File: config.mk
export PLATFORM = ihp-sg13g2
export DESIGN_NAME = ref_mem_sched
export DESIGN_NICKNAME = d
export VERILOG_FILES = /design/src/rtl/ref_mem_pkg.sv /design/src/rtl/ref_rd_addr_gen.sv /design/src/rtl/ref_mem_sched.sv
export SDC_FILE = /design/constraint.sdc
export NUM_CORES = 1
export LEC_CHECK = 0
export ABC_AREA = 1
export BUFFER_PORTS_ARGS = -buffer_cell sg13g2_buf_2
export CORE_ASPECT_RATIO = 1.25
export CORE_MARGIN = 30
export CORE_UTILIZATION = 38
export CTS_CLUSTER_SIZE = 8
export DETAILED_ROUTE_END_ITERATION = 6
export GPL_TIMING_DRIVEN = 0
export SYNTH_ARGS = -nofsm -noshare
export SYNTH_HDL_FRONTEND = slang
export SYNTH_SLANG_ARGS = --single-unit
File: constraint.sdc
create_clock -name clk -period 1.47 [get_ports clk]
set_clock_uncertainty 0.2 [all_clocks]
set_input_delay 0.294 -clock clk [delete_from_list [all_inputs] [get_ports clk]]
set_output_delay 0.294 -clock clk [all_outputs]
set_load 0.05 [all_outputs]
File: src/rtl/ref_mem_pkg.sv
// Shared types and default geometry for the reference-pixel memory sequencer.
package ref_mem_pkg;

    typedef enum logic [1:0] {
        ST_IDLE = 2'd0,
        ST_LOAD = 2'd1,
        ST_READ = 2'd2,
        ST_DONE = 2'd3
    } state_e;

    localparam int DEF_N_BANK   = 32;
    localparam int DEF_GROUP    = 4;
    localparam int DEF_DEPTH    = 96;
    localparam int DEF_ADDR_W   = 7;
    localparam int DEF_N_SUB    = 9;
    localparam int DEF_RD_ROWS  = 64;
    localparam int DEF_SUB_STEP = 16;

    // Number of 4-bank groups filled during preload.
    localparam int DEF_N_GRP       = 8;
    localparam int DEF_PRELOAD_LEN = DEF_N_GRP * DEF_DEPTH;

endpackage

File: src/rtl/ref_rd_addr_gen.sv
// Sub-area sweep counters: walks rows within each of the nine overlapping
// sub-areas and produces the read row address and sub-area index.
module ref_rd_addr_gen
    import ref_mem_pkg::*;
#(
    parameter int ADDR_W   = DEF_ADDR_W,
    parameter int N_SUB    = DEF_N_SUB,
    parameter int RD_ROWS  = DEF_RD_ROWS,
    parameter int SUB_STEP = DEF_SUB_STEP
) (
    input  logic              clk,
    input  logic              rst_n,
    input  logic              clear,
    input  logic              step,
    output logic [ADDR_W-1:0] rd_addr,
    output logic [3:0]        rd_sel,
    output logic              last
);

    localparam int RROW_W = $clog2(RD_ROWS);

    logic [RROW_W-1:0] rrow_q, rrow_d;
    logic [3:0]        sub_q, sub_d;
    logic [1:0]        col_q, col_d;
    logic              row_last;

    assign row_last = (rrow_q == RROW_W'(RD_ROWS - 1));

    always_comb begin
        rrow_d = rrow_q;
        sub_d  = sub_q;
        col_d  = col_q;
        if (clear) begin
            rrow_d = '0;
            sub_d  = '0;
            col_d  = '0;
        end else if (step) begin
            if (row_last) begin
                rrow_d = '0;
                sub_d  = sub_q + 4'd1;
                col_d  = (col_q == 2'd2) ? 2'd0 : col_q + 2'd1;
            end else begin
                rrow_d = rrow_q + RROW_W'(1);
            end
        end
    end

    always_ff @(posedge clk or negedge rst_n) begin
        if (!rst_n) begin
            rrow_q <= '0;
            sub_q  <= '0;
            col_q  <= '0;
        end else begin
            rrow_q <= rrow_d;
            sub_q  <= sub_d;
            col_q  <= col_d;
        end
    end

    // Columns of the 3x3 sub-area grid are offset by SUB_STEP rows.
    assign rd_addr = ADDR_W'(col_q) * ADDR_W'(SUB_STEP) + ADDR_W'(rrow_q);
    assign rd_sel  = sub_q;
    assign last    = row_last && (sub_q == 4'(N_SUB - 1));

endmodule

File: src/rtl/ref_mem_sched.sv
// Two-phase search sequencer: preloads the 32 banks four at a time, then
// sweeps nine sub-areas issuing row reads to the PE array.
module ref_mem_sched
    import ref_mem_pkg::*;
#(
    parameter int N_BANK   = DEF_N_BANK,
    parameter int GROUP    = DEF_GROUP,
    parameter int DEPTH    = DEF_DEPTH,
    parameter int ADDR_W   = DEF_ADDR_W,
    parameter int N_SUB    = DEF_N_SUB,
    parameter int RD_ROWS  = DEF_RD_ROWS,
    parameter int SUB_STEP = DEF_SUB_STEP
) (
    input  logic              clk,
    input  logic              rst_n,
    input  logic              start,
    input  logic              abort,
    input  logic              wr_valid,
    output logic              wr_ready,
    output logic [N_BANK-1:0] bank_we,
    output logic [ADDR_W-1:0] wr_addr,
    input  logic              pe_ready,
    output logic              rd_en,
    output logic [ADDR_W-1:0] rd_addr,
    output logic [3:0]        rd_sel,
    output logic              busy,
    output logic              done
);

    localparam logic [N_BANK-1:0] GRP_MASK = N_BANK'({GROUP{1'b1}});

    state_e            state_q, state_d;
    logic [2:0]        grp_q, grp_d;
    logic [ADDR_W-1:0] row_q, row_d;

    logic              fire;
    logic              last_fire;
    logic              read_beat;
    logic              gen_clear;
    logic              gen_last;
    logic [ADDR_W-1:0] gen_addr;
    logic [3:0]        gen_sel;

    // Handshakes are combinational: a write fires on wr_valid while in LOAD,
    // a read beat issues on pe_ready while in READ, both in the same cycle.
    assign fire      = (state_q == ST_LOAD) && wr_valid;
    assign last_fire = fire && (grp_q == 3'(DEF_N_GRP - 1)) && (row_q == ADDR_W'(DEPTH - 1));
    assign read_beat = (state_q == ST_READ) && pe_ready;
    assign gen_clear = (state_q == ST_IDLE);

    ref_rd_addr_gen #(
        .ADDR_W   (ADDR_W),
        .N_SUB    (N_SUB),
        .RD_ROWS  (RD_ROWS),
        .SUB_STEP (SUB_STEP)
    ) u_rd_addr_gen (
        .clk     (clk),
        .rst_n   (rst_n),
        .clear   (gen_clear),
        .step    (read_beat),
        .rd_addr (gen_addr),
        .rd_sel  (gen_sel),
        .last    (gen_last)
    );

    always_ff @(posedge clk or negedge rst_n) begin
        if (!rst_n) begin
            state_q <= ST_IDLE;
        end else begin
            state_q <= state_d;
        end
    end

    always_comb begin
        state_d = state_q;
        unique case (state_q)
            ST_IDLE: if (start) state_d = ST_LOAD;
            ST_LOAD: if (last_fire) state_d = ST_READ;
            ST_READ: if (read_beat && gen_last) state_d = ST_DONE;
            ST_DONE: state_d = ST_IDLE;
            default: state_d = ST_IDLE;
        endcase
        if (abort && (state_q != ST_IDLE)) begin
            state_d = ST_IDLE;
        end
    end

    always_comb begin
        grp_d = grp_q;
        row_d = row_q;
        if (state_q == ST_IDLE) begin
            grp_d = '0;
            row_d = '0;
        end else if (fire) begin
            if (row_q == ADDR_W'(DEPTH - 1)) begin
                row_d = '0;
                grp_d = grp_q + 3'd1;
            end else begin
                row_d = row_q + ADDR_W'(1);
            end
        end
    end

    always_ff @(posedge clk or negedge rst_n) begin
        if (!rst_n) begin
            grp_q <= '0;
            row_q <= '0;
        end else begin
            grp_q <= grp_d;
            row_q <= row_d;
        end
    end

    always_comb begin
        wr_ready = 1'b0;
        bank_we  = '0;
        wr_addr  = '0;
        rd_en    = 1'b0;
        rd_addr  = '0;
        rd_sel   = '0;
        busy     = (state_q != ST_IDLE);
        done     = (state_q == ST_DONE);
        if (state_q == ST_LOAD) begin
            wr_ready = 1'b1;
            wr_addr  = row_q;
            if (fire) begin
                bank_we = GRP_MASK << (GROUP * int'(grp_q));
            end
        end
        if (state_q == ST_READ) begin
            rd_en   = read_beat;
            rd_addr = gen_addr;
            rd_sel  = gen_sel;
        end
    end

endmodule

==> results.txt, run 1 <==
htree depth: 2
Clk pin slew, worst setup/hold paths: 50 ps
total global-route track usage: 5.12%
wire per inst: 26.9 microns
Yosys cell types: 24
clock sink count: 24
first-pass GRT wire length: 11,600 microns
number of nets in the layout: 311
Final Max Slew Viols: 0
post-DP HPWL: 5470 microns
Seq/Total Area, Yosys: 43.8%
worst slew pin tran: 242 ps
CTS root buffer: buf_4
Hold/Removal Path Class: input port to flip-flop
Yosys reg bits: 24
chip width: 135 microns
Final setup viols: 34
final critical-path setup slack: -207 ps
fin crit share: 114%
WL final: 8240 microns
commonest non-fill, non-tap cell in the layout: buf_8
Critical Path Slowest Stage Cell: dfrbpq_2
Pint: 1510 uW
Final Hold Slack: 73.3 ps
Critical Path AT: 1180 ps
Core ar.: 6790 sq um
CP Data Required Time: 980 ps
largest net degree at the start of global routing: 9
CTS tree: done
Fin. Hold Viols: 0
Max Freq: 596 MHz
crit start category: flip-flop
Worst slew margin: 90.4%
wire length on Metal2: 4570 microns
Num CTS Buffers: 5
Rows: 24
drt initial violations: 61
VDD IR max: 0.00986 V
number of max-fanout violations in the final report: 0
number of routed nets with antenna violations: 0
Vias per Instance: 5.40
Clock power frac: 12.9%
NetSw: 828 uW
Tapcells: 0
Post-route DRC: 0
failing checks: setup timing
DR WL Metal4: 199 microns
Final GP Congestion: 0.536
switch share: 35.5%
Die Area: 20,800 sq um
area post-placement: 3460 sq um
1st-pass router iterations: 4
Seq pwr share: 43.7%
overall power: 2330 uW
worst-path maximum fanout: 8
Max-cap violations: 0
Yosys warnings: 1
critical-path cell list: inv_4, nor2_2, nand2_2, buf_8, nor4_2, buf_2, buf_2, buf_8
commonest cells after routing, fill and taps aside: 45 x buf_8, 36 x buf_2, 27 x inv_1
starting density of the core: 39.6%
remaining global-route overflow: 0
power per cell area: 502 nW/um^2
cell count after synthesis: 211
IO Port Bufs: 59
Die H: 154 microns
Synth Cell Area: 2690 sq um
syn avg cell area: 12.7 sq um
post-layout util: 68.4%
Antenna diodes: 0
share of layout cells above drive strength 1: 46.1%
Logic pwr share: 43.4%
min Tclk post-route: 1680 ps
Metal3 wire len: 3470 microns
Pleak: 0.189 uW
vias in the first global route: 1,655
initial antenna violation count: 0
synthesized net count: 217
I/O pins: 60
Via Count: 1,651
hold_buf cts: 0
Max Buffers Root-to-Sink: 2
RSZ-0062 raised after global routing: true
Area Overhead vs Synth: 72.9%
worst-skew pair later-pin latency: 190 ps
Design Area, Final: 4650 sq um
status: finished, violations left
Worst Setup End Kind: output pin
Crit Path Class: flip-flop to output pin
Max stage delay on crit path: 200 ps
[timing repair]
action | in CTS | in global routing
setup endpoints to repair | 42 | 56
pin swaps | 9 | 9
setup buffers | 14 | 9
resized for setup | 97 | 42
[routing by layer]
layer / part of all wire (%) / up-vias / global-route usage (%)
Metal5: 0 / - / 0
Metal4: 2.4 / 0 / 0.0435
Metal3: 42 / 34 / 8.12
Metal1: - / 858 / -
Metal2: 56 / 759 / 12.8
[synthesized netlist by cell type, drive strengths merged]
cell type / count / share of area (%)
nor2b: 11 / 4.0
nand3b: 1 / 0.47
inv: 34 / 7.2
nand2: 24 / 7.2
buf: 28 / 7.6
o21ai: 9 / 3.0
a21o: 1 / 0.47
nand2b: 3 / 1.0
a21oi: 17 / 5.7
nand4: 1 / 0.41
a22oi: 1 / 0.40
xor2: 1 / 0.54
nand3: 7 / 2.4
nor4: 6 / 2.4
nor2: 29 / 8.2
xnor2: 1 / 0.54
nor3: 13 / 4.7
dfrbpq: 24 / 44
[kinds of logic (layout without fill, tap and decap cells)]
group                     after synthesis  in the layout  synth area share, %
buffers and inverters                  62            157                 14.8
DFF                                    24             24                 43.8
xor gates and xnor gates                2              2                 1.08
AOI/OAI and AO/OA                      28             28                 9.65
and+or+nand+nor                        95             95                 30.7
[cell type report]
class | count | area (sq um)
fill | 331 | 2150
inverter | 34 | 209
clock buffer | 8 | 94.3
timing repair buffer | 89 | 1610
sequential | 24 | 1180
multi-input combinational | 125 | 1230
buffer | 26 | 323
[path summary, 6_finish.rpt]
| kind | to | start | cells after the start | slack, ps |
|---|---|---|---|---|
| max | bank_we[6] | state_q[0] | 8 | -210 |
| min | state_q[1] | abort | 3 | 70 |
| max reg2reg | u_rd_addr_gen.rd_sel[2] | state_q[1] | 10 | 110 |
| min reg2reg | row_q[5] | row_q[5] | 2 | 100 |
| max in group asynchronous | grp_q[0] | rst_n | 3 | 540 |
| min in group asynchronous | state_q[1] | rst_n | 2 | 220 |
[through the flow]
stage	worst slack (ps)	setup TNS, ps	std cells
CTS	-136	-2910	300
global placement	-88.0	-626	270
floorplan	-495	-12470	211
detailed placement	-169	-2780	279
global route	-277	-6610	306
finish	-207	-4310	306
[state kept, by name, indices dropped and copies added, names as in the netlist]
register              count
grp_q                     3
row_q                     7
state_q                   2
u_rd_addr_gen.rd_sel      4
u_rd_addr_gen.rrow_q      6
u_rd_addr_gen.col_q       2
[power by group through the flow]
stage                     clock network [uW]  registers, uW  logic, uW
after global placement                     0           1030        725
after detailed placement                   0           1030        768
after floorplan                            0           1020        530
after global routing                     331           1020       1090
after CTS                                308           1010        936
final                                    301           1020       1010
[critical path: cells and delay by family, from the launching register on]
family / cells / cell delay [ps]
flip-flops: 1 / 200
buffers and inverters: 5 / 500
AND/OR/NAND/NOR: 3 / 290
No activity file was read; power rests on OpenSTA's default activity.
==> run 2: changes to the inputs <==
--- a/config.mk
+++ b/config.mk
@@ -7,7 +7,7 @@
 export LEC_CHECK = 0
 export ABC_AREA = 1
 export BUFFER_PORTS_ARGS = -buffer_cell sg13g2_buf_2
-export CORE_ASPECT_RATIO = 1.25
+export CORE_ASPECT_RATIO = 1.4
 export CORE_MARGIN = 30
 export CORE_UTILIZATION = 38
 export CTS_CLUSTER_SIZE = 8
@@ -15,4 +15,5 @@
 export GPL_TIMING_DRIVEN = 0
 export SYNTH_ARGS = -nofsm -noshare
 export SYNTH_HDL_FRONTEND = slang
+export SYNTH_HIERARCHICAL = 1
 export SYNTH_SLANG_ARGS = --single-unit
==> run 2 against run 1 <==
The run still ends with setup timing unresolved. Clock-buffer cell count unchanged. Area after synthesis up 3.9%. Setup slack worse by 32 ps. Hold slack worse by 52 ps. Register-to-register slack worse by 100 ps. Power up 9.1%. Final cell count up 4.2%. Global-route usage about the same. Synthesized cell count up 3.3%. Non-clock buffer count up 9. Combinational power up 17%. Critical endpoint is now bank_we[2]. Largest cell class unchanged.
==> results.txt, run 2 <==
area post-placement: 3610 sq um
Worst Setup End Kind: output pin
synthesized net count: 224
1st-pass router iterations: 4
Crit Path Class: flip-flop to output pin
Seq/Total Area, Yosys: 42.1%
Synth area leaders: dfrbpq_1 42%, buf_1 7.8%, nand2_1 7.0%
CTS root buffer: buf_4
sequential standard cell area: 1180 sq um
Via Count: 1,716
crit path buf inv count: 6
Synth Cell Area: 2790 sq um
Largest register FFs: 7
post-DP HPWL: 5960 microns
CTS tree: done
Tapcells: 0
crit start category: flip-flop
Design Area, Final: 4580 sq um
share of layout cells above drive strength 1: 42.6%
Antenna diodes: 0
Final Hold Slack: 20.8 ps
total global-route track usage: 5.09%
Max stage delay on crit path: 200 ps
Seq pwr share: 41.9%
cell with the most instances after synthesis: buf_1
setup TNS: -6290 ps
drt initial violations: 124
hold_buf cts: 0
Fin. Hold Viols: 0
CP Data Required Time: 980 ps
Multi-input gate area: 1350 sq um
Clk pin slew, worst setup/hold paths: 50 ps
Critical Path Slowest Stage Cell: dfrbpq_2
wire per inst: 25.8 microns
initial antenna violation count: 0
Metal2 Use GR: 12.9%
worst-path maximum fanout: 7
status: finished, violations left
global routing's busiest layer: Metal2
remaining global-route overflow: 0
Yosys reg bits: 24
failing checks: setup timing
Logic pwr share: 46.2%
Max Buffers Root-to-Sink: 2
Pleak: 0.201 uW
number of max-fanout violations in the final report: 0
min Tclk post-route: 1710 ps
largest net degree at the start of global routing: 9
Filler cells: 373
IO Port Bufs: 59
Yosys cell types: 23
cell taking the most area after synthesis: dfrbpq_1
Final GP Congestion: 0.569
fin cells: 319
Metal3 Track Usage GR: 8.01%
cell count after synthesis: 218
worst-skew pair later-pin latency: 190 ps
Worst path top cell family by delay: buffers and inverters
pre-CTS setup slack: -211 ps
Area Overhead vs Synth: 63.9%
Post-route DRC: 0
worst slew pin tran: 250 ps
critical-path cell list: inv_4, nor2_2, nand2_2, buf_8, buf_16, nor4_2, buf_2, buf_2, buf_8
syn avg cell area: 12.8 sq um
switch share: 37.0%
Hold/Removal Path Class: input port to flip-flop
commonest non-fill, non-tap cell in the layout: buf_2
Final setup viols: 41
VDD IR max: 0.00998 V
Vias per Instance: 5.38
chip width: 132 microns
Max-cap violations: 0
Final Max Slew Viols: 0
global routing usage on Metal4: 0%
dpl cells: 287
Max Freq: 585 MHz
area share of the largest cell type after synthesis: 42.1%
number of nets in the layout: 324
starting density of the core: 39.5%
final critical-path setup slack: -239 ps
Critical Path AT: 1210 ps
Pint: 1600 uW
power per cell area: 556 nW/um^2
commonest cells after routing, fill and taps aside: 43 x buf_2, 34 x buf_8, 32 x buf_1
WL final: 8220 microns
Die H: 161 microns
Core ar.: 7080 sq um
commonest cells in the netlist: 30 x buf_1, 27 x nand2_1, 25 x inv_1
Clock power frac: 11.9%
Worst slew margin: 90.0%
first-pass GRT wire length: 11,900 microns
clock sink count: 24
Yosys warnings: 4
most used flip-flop cell after synthesis: dfrbpq_1
I/O pins: 60
vias in the first global route: 1,673
Die Area: 21,400 sq um
fin crit share: 116%
number of routed nets with antenna violations: 0
RSZ-0062 raised after global routing: true
Biggest register: row_q
htree depth: 2
NetSw: 941 uW
Num CTS Buffers: 5
Rows: 26
[run 2: worst paths after layout]
check / startpoint / end / slack, ps / cells past startpoint
hold reg to reg: row_q[1] / row_q[1] / 100 / 2
min in group asynchronous: rst_n / state_q[1] / 370 / 3
hold / removal: abort / state_q[1] / 20 / 2
setup reg to reg: state_q[0] / u_rd_addr_gen/rrow_q[3] / 10 / 10
max in group asynchronous: rst_n / row_q[1] / 550 / 3
setup / recovery: state_q[0] / bank_we[2] / -240 / 9
[run 2: logic make-up after synthesis]
logic type / share of synthesized area (%)
AO/OA/AOI/OAI: 7.53
XOR/XNOR: 3.12
buffers and inverters: 13.7
flip-flops: 42.1
AND/OR/NAND/NOR: 33.5
[run 2: repair_timing]
item	4_1_cts	5_1_grt
setup endpoints to repair	50	61
setup buffers	15	12
pin swaps	7	6
cloned	0	0
gates resized for setup	85	19
[run 2: worst reg2reg max path: stages, from the launching register on]
cell and delay, ps:
dfrbpq_2 200, inv_4 30, buf_1 80, nand2_1 130
buf_2 130, nor2b_2 120, inv_1 90, nor2_2 100
and2_1 130, nand2_1 80, nor2b_1 80
[run 2: cell type report]
| type | count | area share, % |
|---|---|---|
| Multi-Input combinational cell | 136 | 29.5 |
| Sequential cell | 24 | 25.8 |
| Clock buffer | 8 | 2.06 |
| Timing Repair Buffer | 94 | 31.4 |
| Buffer | 30 | 7.69 |
| Inverter | 27 | 3.53 |
[run 2: routing by layer]
metal | wire [microns] | part of all wire, %
Metal3 | 3500 | 43
Metal4 | 133 | 1.6
Metal2 | 4580 | 56
Metal5 | 0 | 0
[run 2: power by group through the flow]
stage	clock network, uW	logic (uW)	registers [uW]
2_1_floorplan	0	658	1060
3_3_place_gp	0	890	1080
3_5_place_dp	0	933	1080
4_1_cts	308	1120	1060
5_1_grt	326	1270	1070
6_report	302	1180	1070
[run 2: through the flow]
stage	util, %	total power [uW]
after CTS	61.8	2490
after detailed placement	50.9	2010
after global placement	49.9	1970
final	64.7	2550
after floorplan	-	1720
after global routing	64.7	2670
==> run 3: changes to the inputs <==
--- a/config.mk
+++ b/config.mk
@@ -7,12 +7,14 @@
 export LEC_CHECK = 0
 export ABC_AREA = 1
 export BUFFER_PORTS_ARGS = -buffer_cell sg13g2_buf_2
+export CAP_MARGIN = 25
 export CORE_ASPECT_RATIO = 1.4
 export CORE_MARGIN = 30
 export CORE_UTILIZATION = 38
 export CTS_CLUSTER_SIZE = 8
 export DETAILED_ROUTE_END_ITERATION = 6
 export GPL_TIMING_DRIVEN = 0
+export REMOVE_ABC_BUFFERS = 1
 export SYNTH_ARGS = -nofsm -noshare
 export SYNTH_HDL_FRONTEND = slang
 export SYNTH_HIERARCHICAL = 1
==> run 3 against run 2 <==
The flow still finishes with violations (setup timing). Combinational power increased by 8%. Die area unchanged. Non-clock buffer count decreased by 17. Critical path type unchanged. Largest power group unchanged. Highest routed layer unchanged.
==> results.txt, run 3 (synthesis gave the netlist of run 2 again) <==
Area Overhead vs Synth: 66.3%
Logic pwr share: 48.4%
Die Area: 21,400 sq um
htree depth: 2
Fin. Hold Viols: 0
setup slack, reg-to-reg: 20 ps
vias in the first global route: 1,539
failing checks: setup timing
Max stage delay on crit path: 210 ps
wire per inst: 32.3 microns
Antenna diodes: 0
start point of the critical path: state_q[0]
number of max-fanout violations in the final report: 0
sequential standard cell area: 1190 sq um
Worst Setup End Kind: output pin
Largest register FFs: 7
Pint: 1620 uW
Core ar.: 7080 sq um
fin cells: 299
fin crit share: 112%
CP Data Required Time: 980 ps
Multi-input gate area: 1340 sq um
Max Freq: 609 MHz
Tapcells: 0
Via Count: 1,783
Metal3 wire len: 3570 microns
commonest non-fill, non-tap cell in the layout: buf_8
Vias per Instance: 5.96
DR WL Metal4: 763 microns
number of routed nets with antenna violations: 0
crit path buf inv count: 4
hold_buf cts: 0
1st-pass router iterations: 4
Final Max Slew Viols: 0
switch share: 38.5%
remaining global-route overflow: 0
drt initial violations: 154
number of nets in the layout: 307
wire length on Metal2: 5340 microns
Hold Startpoint: abort
worst-path maximum fanout: 8
Worst Reg-to-Reg Cells: 11
critical-path cell list: inv_4, nor2_2, nand2_2, buf_8, nor4_2, buf_8, buf_8
power per cell area: 566 nW/um^2
CTS tree: done
worst slew pin tran: 276 ps
Max-cap violations: 0
Filler cells: 323
first-pass GRT wire length: 11,600 microns
VDD IR max: 0.00938 V
post-DP HPWL: 5470 microns
clock sink count: 24
crit start category: flip-flop
status: finished, violations left
Worst path top cell family by delay: buffers and inverters
Hold/Removal Path Class: input port to flip-flop
Rows: 26
Clock power frac: 10.7%
commonest cells after routing, fill and taps aside: 34 x buf_8, 30 x buf_1, 24 x nand2_1
share of layout cells above drive strength 1: 41.1%
Crit path depth: 7
WL final: 9670 microns
CTS root buffer: buf_4
chip width: 132 microns
Clk pin slew, worst setup/hold paths: 50 ps
NetSw: 1010 uW
RSZ-0062 raised after global routing: true
final critical-path setup slack: -171 ps
Die H: 161 microns
worst-skew pair later-pin latency: 200 ps
Worst slew margin: 89.0%
I/O pins: 60
Most common cell on crit path: buf_8
Pleak: 0.211 uW
Seq pwr share: 40.9%
initial antenna violation count: 0
Max Buffers Root-to-Sink: 2
Biggest register: row_q
min Tclk post-route: 1640 ps
Design Area, Final: 4640 sq um
starting density of the core: 39.5%
reg-to-reg endpoint: state_q[1]
IO Port Bufs: 59
Final GP Congestion: 0.540
Crit Path Class: flip-flop to output pin
largest net degree at the start of global routing: 9
dpl cells: 257
Num CTS Buffers: 5
area post-placement: 3180 sq um
Post-route DRC: 0
r2r startpoint: state_q[0]
Critical Path Slowest Stage Cell: nor4_2
Critical Path AT: 1150 ps
Final setup viols: 37
critical path endpoint: bank_we[3]
total global-route track usage: 5.06%
==> run 3: how the worst min path moves through the flow <==
stage / endpoint / cells past startpoint
after detailed placement: row_q[1] / 2
after floorplan: row_q[1] / 2
after CTS: state_q[1] / 2
after global routing: state_q[1] / 2
after global placement: row_q[1] / 2
final: state_q[1] / 2
==> run 3: repair_timing <==
| action | in CTS | in global routing |
|---|---|---|
| gates resized for setup | 82 | 71 |
| pin swaps | 6 | 9 |
| setup buffers | 22 | 20 |
| hold endpoints to repair | 0 | 0 |
| setup endpoints to repair | 44 | 68 |
==> run 3: metal layers <==
layer	vias to the layer above	track usage (%)	part of all wire [%]
Metal1	858	-	-
Metal2	844	14.0	55
Metal3	81	6.80	37
Metal4	0	0.365	7.9
Metal5	-	0	0
==> run 3: through the flow <==
| stage | hold WS (ps) | worst slack (ps) | TNS, ps | power [uW] | util, % |
|---|---|---|---|---|---|
| floorplan | 72.4 | -2140 | -64270 | 1620 | - |
| CTS | 15.5 | -123 | -2740 | 2360 | 56.5 |
| global placement | 94.7 | -283 | -3910 | 1850 | 43.7 |
| finish | 29.6 | -171 | -3640 | 2630 | 65.6 |
| global route | 20.0 | -230 | -6240 | 2730 | 65.6 |
| detailed placement | 98.4 | -147 | -4440 | 1910 | 44.9 |
==> run 3: power groups by stage <==
| stage | Combinational [uW] | Clock [uW] | Sequential (uW) |
|---|---|---|---|
| after global routing | 1340 | 308 | 1080 |
| after global placement | 785 | 0 | 1070 |
| after floorplan | 567 | 0 | 1060 |
| after CTS | 1020 | 274 | 1070 |
| final | 1270 | 281 | 1080 |
| after detailed placement | 835 | 0 | 1070 |
==> run 3: final cells by class <==
type | count | share of cell area (%)
inverter | 27 | 3.67
clock buffer | 5 | 1.56
timing repair buffer | 107 | 40.2
multi-input combinational | 136 | 28.9
sequential | 24 | 25.6
